`src/rtl/mvm_seq_pkg.sv`:
```
// mvm_seq_pkg
// Shared types and constants for the matrix-vector multiply sequencer:
// FSM state encoding, default matrix dimension / word width, and the
// width helper for the per-phase word counter.
package mvm_seq_pkg;

    localparam int MVM_K_DEF = 32;
    localparam int MVM_B_DEF = 32;

    typedef enum logic [2:0] {
        IDLE      = 3'd0,
        LDM_PULSE = 3'd1,
        LDM_DATA  = 3'd2,
        LDV_PULSE = 3'd3,
        LDV_DATA  = 3'd4,
        START     = 3'd5,
        WAIT_DONE = 3'd6
    } state_t;

    // Counter must be able to hold K*K (largest phase length).
    function automatic int word_cnt_width(input int k);
        return $clog2(k * k + 1);
    endfunction

endpackage

```
`src/rtl/mvm_seq_lat_counter.sv`:
```
// mvm_seq_lat_counter
// 32-bit saturating cycle counter used to measure compute latency.
// Ports:
//   clk, reset  - clock, synchronous active-high reset
//   clear       - zero the count (takes priority over inc)
//   inc         - advance the count by one, saturating at all-ones
//   count_inc   - saturating count+1, i.e. the value including the current cycle
module mvm_seq_lat_counter (
    input  logic        clk,
    input  logic        reset,
    input  logic        clear,
    input  logic        inc,
    output logic [31:0] count_inc
);

    logic [31:0] count;

    assign count_inc = (count == 32'hFFFF_FFFF) ? count : count + 32'd1;

    always_ff @(posedge clk) begin
        if (reset || clear) begin
            count <= '0;
        end else if (inc) begin
            count <= count_inc;
        end
    end

endmodule

```
`src/rtl/mvm_seq_ctrl.sv`:
```
// mvm_seq_ctrl
// Sequencing controller for one MVM datapath. Accepts a run command,
// forwards K*K matrix words (unless reusing the stored matrix) and K vector
// words back-to-back, pulses start, then waits for done.
// Optional feature macro: MVM_SEQ_PERF_EN enables the per-run latency
// counter; without it lat_cycles is tied to 0.
// Ports:
//   clk, reset                 - clock, synchronous active-high reset
//   cmd_valid/cmd_ready        - run request handshake (ready only in IDLE)
//   cmd_vec_only               - reuse stored matrix, load vector only
//   in_valid/in_ready/in_data  - upstream word stream (ready only in data states)
//   mvm_loadm/loadv/start      - one-cycle pulses to the datapath
//   mvm_data                   - word forwarded to the datapath
//   mvm_done                   - datapath completion
//   run_done                   - one-cycle pulse on run completion
//   err                        - sticky {nomat, underrun}
//   lat_cycles                 - latency of last completed run
//
// state     | meaning
// IDLE      | waiting for a command
// LDM_PULSE | loadm pulse
// LDM_DATA  | streaming K*K matrix words
// LDV_PULSE | loadv pulse
// LDV_DATA  | streaming K vector words
// START     | start pulse
// WAIT_DONE | waiting for datapath done
module mvm_seq_ctrl
    import mvm_seq_pkg::*;
#(
    parameter int K = MVM_K_DEF,
    parameter int B = MVM_B_DEF
) (
    input  logic         clk,
    input  logic         reset,
    input  logic         cmd_valid,
    output logic         cmd_ready,
    input  logic         cmd_vec_only,
    input  logic         in_valid,
    output logic         in_ready,
    input  logic [B-1:0] in_data,
    output logic         mvm_loadm,
    output logic         mvm_loadv,
    output logic         mvm_start,
    output logic [B-1:0] mvm_data,
    input  logic         mvm_done,
    output logic         run_done,
    output logic [1:0]   err,
    output logic [31:0]  lat_cycles
);

    localparam int CNT_W = word_cnt_width(K);
    localparam logic [CNT_W-1:0] MAT_LAST = CNT_W'(K * K - 1);
    localparam logic [CNT_W-1:0] VEC_LAST = CNT_W'(K - 1);

    state_t           state;
    logic [CNT_W-1:0] word_cnt;
    logic             mat_valid;
    logic             data_state;

    assign data_state = (state == LDM_DATA) || (state == LDV_DATA);
    assign cmd_ready  = (state == IDLE);
    assign in_ready   = data_state;
    assign mvm_loadm  = (state == LDM_PULSE);
    assign mvm_loadv  = (state == LDV_PULSE);
    assign mvm_start  = (state == START);
    // Datapath cannot stall: a missing word is forwarded as zero.
    assign mvm_data   = (data_state && in_valid) ? in_data : '0;
    assign run_done   = (state == WAIT_DONE) && mvm_done;

    always_ff @(posedge clk) begin
        if (reset) begin
            state     <= IDLE;
            word_cnt  <= '0;
            mat_valid <= 1'b0;
            err       <= 2'b00;
        end else begin
            case (state)
                IDLE: begin
                    if (cmd_valid) begin
                        err <= 2'b00;
                        if (!cmd_vec_only) begin
                            state <= LDM_PULSE;
                        end else if (mat_valid) begin
                            state <= LDV_PULSE;
                        end else begin
                            err <= 2'b10;
                        end
                    end
                end
                LDM_PULSE: state <= LDM_DATA;
                LDM_DATA: begin
                    if (!in_valid) begin
                        // A partially loaded matrix is unusable.
                        err[0]    <= 1'b1;
                        mat_valid <= 1'b0;
                        word_cnt  <= '0;
                        state     <= IDLE;
                    end else if (word_cnt == MAT_LAST) begin
                        word_cnt  <= '0;
                        mat_valid <= 1'b1;
                        state     <= LDV_PULSE;
                    end else begin
                        word_cnt <= word_cnt + CNT_W'(1);
                    end
                end
                LDV_PULSE: state <= LDV_DATA;
                LDV_DATA: begin
                    if (!in_valid) begin
                        err[0]   <= 1'b1;
                        word_cnt <= '0;
                        state    <= IDLE;
                    end else if (word_cnt == VEC_LAST) begin
                        word_cnt <= '0;
                        state    <= START;
                    end else begin
                        word_cnt <= word_cnt + CNT_W'(1);
                    end
                end
                START: state <= WAIT_DONE;
                WAIT_DONE: begin
                    if (mvm_done) begin
                        state <= IDLE;
                    end
                end
                default: state <= IDLE;
            endcase
        end
    end

`ifdef MVM_SEQ_PERF_EN
    logic [31:0] lat_next;

    // Counter is zeroed in START so it reads 0 in the first WAIT_DONE cycle.
    mvm_seq_lat_counter u_lat_counter (
        .clk       (clk),
        .reset     (reset),
        .clear     (state == START),
        .inc       (state == WAIT_DONE),
        .count_inc (lat_next)
    );

    always_ff @(posedge clk) begin
        if (reset) begin
            lat_cycles <= '0;
        end else if (run_done) begin
            lat_cycles <= lat_next;
        end
    end
`else
    assign lat_cycles = '0;
`endif

endmodule

```
`config.mk`:
```
export PLATFORM = ihp-sg13g2
export DESIGN_NAME = mvm_seq_ctrl
export DESIGN_NICKNAME = d
export VERILOG_FILES = /design/src/rtl/mvm_seq_pkg.sv /design/src/rtl/mvm_seq_lat_counter.sv /design/src/rtl/mvm_seq_ctrl.sv
export SDC_FILE = /design/constraint.sdc
export NUM_CORES = 1
export LEC_CHECK = 0
export BUFFER_PORTS_ARGS = -buffer_cell sg13g2_buf_2
export CAP_MARGIN = 5
export CELL_PAD_IN_SITES_DETAIL_PLACEMENT = 0
export CELL_PAD_IN_SITES_GLOBAL_PLACEMENT = 2
export CORE_ASPECT_RATIO = 1.4
export CORE_UTILIZATION = 25
export CTS_BUF_LIST = sg13g2_buf_8 sg13g2_buf_16
export DETAILED_ROUTE_END_ITERATION = 8
export GPL_TIMING_DRIVEN = 0
export PLACE_DENSITY = 0.88
export SYNTH_ARGS = -nofsm -noshare
export SYNTH_HDL_FRONTEND = slang
export SYNTH_HIERARCHICAL = 1
export SYNTH_SLANG_ARGS = --single-unit
```
`constraint.sdc`:
```
create_clock -name clk -period 1.73 [get_ports clk]
set_input_delay 0.346 -clock clk [delete_from_list [all_inputs] [get_ports clk]]
set_output_delay 0.346 -clock clk [all_outputs]
set_load 0.005 [all_outputs]
```
==> results of run 1 <==
==> layer usage <==
layer   global-route usage  vias up
Metal3              0.0854       23
Metal4             0.00363        0
Metal5                   0        -
Metal2               0.133      711
Metal1                   -      930
==> logic make-up after synthesis <==
logic type | count (synthesis) | synth area share
buffers and inverters | 53 | 0.159
xor gates and xnor gates | 1 | 0.00551
AOI/OAI and AO/OA | 23 | 0.0834
muxes | 5 | 0.0345
and+or+nand+nor | 110 | 0.396
other | 2 | 0.00551
DFF | 17 | 0.316
==> cells in the final DEF (no fill, tap or decap), drive strengths merged, types with 2 or more instances in the layout <==
cell type and n:
mux2 5, nor2b 4, and4 2, nand3 6, a21oi 13, nand4 3, and2 35, nand2 12
o21ai 7, nor3 12, nand3b 8, dfrbpq 17, nand2b 4, buf 141, tielo 32, inv 11
tiehi 17, or4 3, nor2 12, nor4 7
==> how the worst min path moves through the flow <==
stage | slack (ns) | endpoint | cells after the start
finish | 0.30 | mat_valid | 2
floorplan | 0.27 | mat_valid | 2
CTS | 0.30 | mat_valid | 2
detailed placement | 0.29 | mat_valid | 2
global placement | 0.29 | mat_valid | 2
global route | 0.32 | mat_valid | 2
==> state kept, by name, summed over array words and instances (netlist names) <==
name	cells
err	2
word_cnt	11
state	3
mat_valid	1
==> worst max-delay path, cell delays in order (launching register included) <==
cell and delay, ns:
dfrbpq_1 0.16, buf_2 0.07, buf_2 0.11, nor2b_2 0.09, nor2b_2 0.12, buf_2 0.10, buf_8 0.09, buf_2 0.08
buf_2 0.11, and2_1 0.10, buf_2 0.08
==> stage by stage <==
stage | power [mW] | area [µm²] | setup WS, ns | hold WS (ns) | setup TNS (ns)
floorplan | 0.643 | 2970 | 0.472 | 0.271 | 0
global placement | 0.710 | 3670 | 0.148 | 0.292 | 0
detailed placement | 0.717 | 3760 | -0.161 | 0.291 | -3.67
CTS | 1.06 | 3920 | 0.00459 | 0.298 | 0
global route | 1.11 | 3940 | 0.0385 | 0.319 | 0
finish | 1.06 | 3940 | 0.129 | 0.296 | 0
==> where the power goes <==
part / total (mW) / internal, mW / switching (mW)
Combinational: 0.177 / 0.0916 / 0.0856
Clock: 0.334 / 0.218 / 0.116
Sequential: 0.545 / 0.542 / 0.00273
==> area by class of cell <==
type	count	area [µm²]	share of cell area
clock inverters	3	16.3	0.00415
tie cells	49	356	0.0903
flip-flops and latches	17	833	0.212
repair buffers	91	826	0.210
clock buffers	5	118	0.0300
plain buffers	45	376	0.0954
inverters	8	43.5	0.0111
multi-input cells	139	1370	0.348
==> what timing repair did <==
action | 4_1_cts | 5_1_grt
pin swaps | 1 | 1
resized for setup | 6 | 3
endpoints found under the setup margin | 32 | 24
setup buffers | 1 | 1
==> run metrics, run 1 <==
drt first pass iters=4; syn avg cell area=12.5 µm²; total global routing overflow=0; Metal4 routed WL=175 µm; H-Tree Depth=2; # Taps=0; DP HPWL=6380 µm; Leak=400 nW; most frequent cells after synthesis=37 x buf_1, 35 x and2_1, 17 x dfrbpq_1, 13 x a21oi_1; Worst-Skew Late Latency=0.14 ns; Max Clk Rate=625 MHz; Rows=31; TritonCTS Buffers=5; top-count cell post-synth=buf_1; area share of the leading cell type in the synthesized netlist=0.316; I/O pin count=110; DR DRC count=0; Die Width=122 µm; top post-synthesis cells by area=dfrbpq_1 32%, and2_1 12%, buf_1 10%, a21oi_1 4.5%, nor3_1 4.1%; startpoint class of the critical path=register; Slew Viols, Final=0; Slew HR=0.875; non-filler cells, final=357; unrepaired setup endpoints after global routing=no; first-pass GRT wire length=11500 µm; Yosys top cell by area=dfrbpq_1; r2r endpoint=word_cnt[0]; crit end category=primary output; number of global-route vias before repair=1723; PwrDens=268 mW/mm²; Die Ht=156 µm; final setup violation count=0; placer congestion estimate=0.612; Routed Antenna Nets=0; Post-Syn Instances=211; post-route minimum period=1.60 ns; max-fanout violation count=0; via count=1664; Main synth FF type=dfrbpq_1; Hold Vio Cnt, Final=0; uppermost layer routed=Metal4; Sink Count=17; HP Class=register to register; Clock Tree Root=buf_8; initial antenna violation count=0; #FFs+latches synth=17; Metal3 WL=3230 µm; Clock Skews=0.00170 ns; R2R setup slack=0.23 ns; CP startpoint=state[0]; Placed Instances=347; Post-Syn Area=0.00263 mm²; post-layout util=0.389; largest net degree at the start of global routing=9; peak supply drop=1.68 mV; worst r2r src=state[1]; CP Data Required Time=1.38 ns; Port Buffer Count=77; clock buffer depth=2; Metal2 wire length=4070 µm; worst r2r path cells=10; Antenna Cells=0; Distinct cells, synth=31; Post-CTS Hold Fix Bufs=0; register area share after synthesis=0.316; Worst EP arrival=1.25 ns; Initial Util=0.260; Tcrit/Tclk final=0.925; Layout area overhead=49.6%; max_cap viols=0; share of cells above drive strength 1=0.283; final layout net count=394; yosys warns=3; vias per cell=4.66; die footprint=0.0190 mm²; final wirelength=7470 µm; Max FO, Critical Path=8; Wirelength per Cell=20.9 µm; crit path kind=register to primary output; fillers=690; min-delay src=mat_valid; status=finished, final reports clean; number of DRC markers in iteration 0=91; crit path capture=mvm_data[30]; core area=0.0101 mm²; GRT Resource Usage Total=0.0543; clk slew on worst S/H paths=0.02 ns; Slew @ Worst Pin=0.313 ns; CTS tree=done
(Power assumes the default switching activity.)
==> run 2, diff against run 1 <==
Settings changed: CELL_PAD_IN_SITES_DETAIL_PLACEMENT 0 to not set, CELL_PAD_IN_SITES_GLOBAL_PLACEMENT 2 to not set, CORE_UTILIZATION 25 to 45, PLACE_DENSITY 0.88 to 0.85, SKIP_CTS_REPAIR_TIMING set to 1.
==> run metrics, run 2 (synthesis results as in run 1) <==
status=finished, final reports clean; Initial Util=0.471 (+0.211); max_cap viols=0 (unchanged); Cell Int Power=0.854 mW (+0.23%); min-delay src=mat_valid; startpoint class of the critical path=register; number of DRC markers in iteration 0=118 (+30%); Tcrit/Tclk final=0.931 (+0.00559); placed cell area=0.00376 mm² (unchanged); fin area=0.00396 mm² (+0.60%); post-layout util=0.708 (+0.319); max reg flops=11 (unchanged); Top reg by flops=word_cnt; Metal2 usage=0.221 (+0.0876); first-pass GRT wire length=11500 µm (about the same); post-route minimum period=1.61 ns (+0.00968 ns); total global routing overflow=0 (unchanged); final setup violation count=0 (unchanged); crit path capture=mvm_data[18]; Die Width=99.6 µm (-18%); HP Class=register to register; crit path kind=register to primary output; Hold Slack=0.299 ns (+0.00388 ns); Metal3 usage=0.129 (+0.0438); Seq pwr share=0.513 (-0.003); CTS tree=done; Slew @ Worst Pin=0.232 ns (-0.0806 ns); commonest cells after routing, fill and taps aside=84 x buf_2, 46 x buf_1, 35 x and2_1; Routed Antenna Nets=0 (unchanged); TritonCTS Buffers=5 (unchanged); commonest non-fill, non-tap cell in the layout=buf_2; Psw=0.208 mW (+1.8%); worst r2r path cells=9 (-1); worst r2r src=state[1]; # Taps=0 (unchanged); core area=0.00559 mm² (-45%); vias per cell=4.78 (+2.7%); Port Buffer Count=77 (unchanged); Tot Pwr=1.06 mW (+0.50%); PwrDens=268 mW/mm² (about the same); Antenna Cells=0 (unchanged); Layout area overhead=50.4%; Worst-Skew Late Latency=0.14 ns (about the same); CP Data Required Time=1.38 ns (about the same); DR DRC count=0 (unchanged); switching share of total power=0.196 (+0.00243); clock power share=0.317 (about the same); placer congestion estimate=0.607 (-0.74%); Clock Tree Root=buf_8; Hold Vio Cnt, Final=0 (unchanged); Slew Viols, Final=0 (unchanged); Slew HR=0.907 (+0.0321); Max Clk Rate=621 MHz (-0.60%); GR Util Metal4=0.00189 (-0.00174); final wirelength=7560 µm (+1.2%); I/O pin count=110 (unchanged); global routing's busiest layer=Metal2; combinational share of power=0.170 (+0.002); peak supply drop=3.30 mV (+96%); max-fanout violation count=0 (unchanged); drt first pass iters=4 (unchanged); Max FO, Critical Path=8 (unchanged); Wirelength per Cell=21.1 µm (+0.91%); share of cells above drive strength 1=0.282 (-0.000790); Worst EP arrival=1.26 ns (about the same); Leak=126 nW (-68%); Placed Instances=347 (unchanged); clk slew on worst S/H paths=0.03 ns (about the same); die footprint=0.0125 mm² (-34%); clock buffer depth=2 (unchanged); R2R setup slack=0.32 ns (+0.09 ns); unrepaired setup endpoints after global routing=no; H-Tree Depth=2 (unchanged); largest net degree at the start of global routing=9 (unchanged); number of global-route vias before repair=1685 (-2.2%); r2r endpoint=word_cnt[0]; CP startpoint=state[1]; non-filler cells, final=358 (+0.28%); via count=1713 (+2.9%); GRT Resource Usage Total=0.0857 (+0.0314); Clock Skews=0.00347 ns (+0.00177 ns); initial antenna violation count=0 (unchanged); Rows=23 (-26%); Sink Count=17 (unchanged); DP HPWL=6320 µm (-0.85%); Largest regs=word_cnt (11), state (3), err (2); Die Ht=126 µm (-20%); final layout net count=395 (+0.25%); crit end category=primary output
run 2: changes by cell type in the layout (fill, tap and decap cells not counted):
cell / delta
buf_1: +1
buf_2: -3
buf_4: +3
run 2: routing by layer:
metal / vias to the layer above / wire, µm
Metal1: 937 / -
Metal2: 722 / 4000
Metal3: 54 / 3230
Metal4: 0 / 338
Metal5: - / 0
run 2: how the worst min path moves through the flow:
stage                endpoint  slack (ns)  depth (start not counted)
detailed placement  mat_valid        0.29                          2
floorplan           mat_valid        0.27                          2
global placement    mat_valid        0.29                          2
global route        mat_valid        0.32                          2
CTS                 mat_valid        0.30                          2
finish              mat_valid        0.30                          2
run 2: final cells by class:
class,count,area (µm²)
inverters,8,43.5
repair buffers,92,849
tie cells,49,356
flip-flops and latches,17,833
clock buffers,5,118
fillers,286,1630
clock inverters,3,16.3
plain buffers,45,376
multi-input cells,139,1370
run 2: critical path, stage by stage, from the launching register on:
cell      delay, ns
dfrbpq_1       0.18
buf_8          0.08
buf_2          0.11
xnor2_1        0.15
nor2b_2        0.06
buf_2          0.11
buf_8          0.09
buf_2          0.08
buf_4          0.11
and2_1         0.09
buf_2          0.08
run 2: through the flow:
step / setup TNS (ns) / setup WS (ns)
after detailed placement: -2.25 / -0.104
after global routing: 0 / 0.0113
after global placement: 0 / 0.177
after CTS: -5.82 / -0.235
after floorplan: 0 / 0.472
final: 0 / 0.120
run 2: power by group through the flow:
stage / clock (mW) / sequential, mW / combinational [mW]
final: 0.336 / 0.545 / 0.181
after floorplan: 0 / 0.549 / 0.0943
after global routing: 0.359 / 0.545 / 0.201
after detailed placement: 0 / 0.550 / 0.166
after CTS: 0.341 / 0.545 / 0.166
after global placement: 0 / 0.549 / 0.157
==> run 3, diff against run 2 <==
--- a/config.mk
+++ b/config.mk
@@ -14,2 +14,3 @@
 export GPL_TIMING_DRIVEN = 0
+export HOLD_SLACK_MARGIN = 0.03
 export PLACE_DENSITY = 0.85
==> constraint.sdc (replaced) <==
create_clock -name clk -period 1.73 [get_ports clk]
set_input_delay 0.2595 -clock clk [delete_from_list [all_inputs] [get_ports clk]]
set_output_delay 0.2595 -clock clk [all_outputs]
set_load 0.005 [all_outputs]
==> run metrics, run 3 (synthesis results as in run 1) <==
status=finished, final reports clean; unrepaired setup endpoints after global routing=no; clock power share=0.318 (about the same); via count=1709 (-0.23%); DP HPWL=6320 µm (unchanged); drt first pass iters=4 (unchanged); non-filler cells, final=357 (-0.28%); I/O pin count=110 (unchanged); commonest cells after routing, fill and taps aside=88 x buf_2, 45 x buf_1, 35 x and2_1; Sink Count=17 (unchanged); HP Class=register to register; max_cap viols=0 (unchanged); Rows=23 (unchanged); CP most frequent cell=buf_2; CP Data Required Time=1.47 ns (+0.09 ns); CP delay by family, top=buffers and inverters; Wirelength per Cell=21.0 µm (-0.73%); Cell Int Power=0.850 mW (-0.39%); Leak=126 nW (-0.34%); Clock Tree Root=buf_8; Layout area overhead=49.0%; Die Width=99.6 µm (unchanged); largest net degree at the start of global routing=9 (unchanged); # Taps=0 (unchanged); Antenna Cells=0 (unchanged); die footprint=0.0125 mm² (unchanged); PwrDens=270 mW/mm² (+0.56%); crit path kind=register to primary output; vias per cell=4.79 (about the same); Crit-path slowest cell=dfrbpq_1; TritonCTS Buffers=5 (unchanged); Port Buffer Count=77 (unchanged); Worst EP arrival=1.33 ns (+0.07 ns); placer congestion estimate=0.607 (unchanged); Hold Vio Cnt, Final=0 (unchanged); Placed Instances=347 (unchanged); setup TNS=0 ns (unchanged); first-pass GRT wire length=11500 µm (unchanged); DR DRC count=0 (unchanged); cells along the critical path=buf_2, buf_2, nor2b_2, nor2b_2, buf_2, buf_2, buf_2, buf_2, and2_1, buf_2; peak supply drop=2.87 mV (-13%); Tot Pwr=1.06 mW (-0.41%); Slew HR=0.903 (-0.00426); number of DRC markers in iteration 0=133 (+13%); Die Ht=126 µm (unchanged); core area=0.00559 mm² (unchanged); Clock Skews=0.00327 ns (-0.000196 ns); multi-input combinational cell area=0.00137 mm² (unchanged); combinational share of power=0.167 (-0.003); Worst-Skew Late Latency=0.14 ns (about the same); post-route minimum period=1.59 ns (-0.0192 ns); final layout net count=394 (-0.25%); share of cells above drive strength 1=0.283 (+0.000790); crit end category=primary output; max reg flops=11 (unchanged); Routed Antenna Nets=0 (unchanged); clock buffer depth=2 (unchanged); Max FO, Critical Path=8 (unchanged); Initial Util=0.471 (unchanged); commonest non-fill, non-tap cell in the layout=buf_2; switching share of total power=0.196 (about the same); register area=833 µm² (unchanged); Psw=0.207 mW (-0.49%); total global routing overflow=0 (unchanged); Slew @ Worst Pin=0.243 ns (+0.0107 ns); final wirelength=7490 µm (-1.0%); Tcrit/Tclk final=0.920 (-0.0111); CTS tree=done; H-Tree Depth=2 (unchanged); number of global-route vias before repair=1685 (unchanged); Top reg by flops=word_cnt; post-layout util=0.701 (-0.00681); Max Clk Rate=628 MHz (+1.2%); slowest stage delay, CP=0.16 ns (-0.02 ns); clk slew on worst S/H paths=0.03 ns (about the same); final setup violation count=0 (unchanged); startpoint class of the critical path=register; initial antenna violation count=0 (unchanged); CP bufs+invs=7 (unchanged); GRT Resource Usage Total=0.0857 (unchanged); max-fanout violation count=0 (unchanged); Seq pwr share=0.515 (+0.002); Largest regs=word_cnt (11), state (3), err (2); Slew Viols, Final=0 (unchanged); fillers=294 (+2.8%)
==> run 3: cell types whose count changed in the layout (fill, tap and decap cells not counted) <==
cell and delta:
buf_4 -3, buf_8 -1, buf_2 +4, buf_1 -1
==> run 3: cell type report <==
cell class                      count  area share
Multi-Input combinational cell    139       0.349
Sequential cell                    17       0.212
Timing Repair Buffer               91       0.207
Buffer                             45      0.0957
Tie cell                           49      0.0907
Clock buffer                        5      0.0301
Inverter                            8      0.0111
Clock inverter                      3     0.00416
==> run 3: worst reg2reg max path, stage by stage (launching register included) <==
cell and delay [ns]:
dfrbpq_1 0.18, buf_8 0.08, buf_2 0.11, xnor2_1 0.15, buf_1 0.17, or2_2 0.12
buf_8 0.07, buf_1 0.17, mux2_1 0.14, nor2b_1 0.09
==> run 3: layer usage <==
| metal | up-vias | track usage | routed length (µm) |
|---|---|---|---|
| Metal1 | 934 | - | - |
| Metal4 | 2 | 0.00189 | 358 |
| Metal5 | - | 0 | 13 |
| Metal3 | 57 | 0.129 | 3220 |
| Metal2 | 716 | 0.221 | 3890 |
==> run 3: path summary, 6_finish.rpt <==
kind | from | end | slack [ns] | cells after the start
setup / recovery | state[0] | mvm_data[18] | 0.14 | 10
hold / removal | mat_valid | mat_valid | 0.30 | 2
hold reg to reg | mat_valid | mat_valid | 0.30 | 2
setup reg to reg | state[1] | word_cnt[0] | 0.31 | 9
==> run 3: per-stage QoR <==
stage,hold slack (ns),instance area (µm²),setup slack [ns]
after global routing,0.320,3920,0.00653
after global placement,0.288,3670,0.350
final,0.300,3920,0.139
after floorplan,0.271,2970,0.645
after CTS,0.301,3890,-0.149
after detailed placement,0.293,3760,-0.0102
==> run 3: power groups by stage <==
stage / Sequential (mW) / Clock, mW / Combinational [mW]
after CTS: 0.545 / 0.341 / 0.166
after floorplan: 0.549 / 0 / 0.0943
after global routing: 0.545 / 0.359 / 0.197
after detailed placement: 0.550 / 0 / 0.166
after global placement: 0.549 / 0 / 0.157
final: 0.545 / 0.336 / 0.177
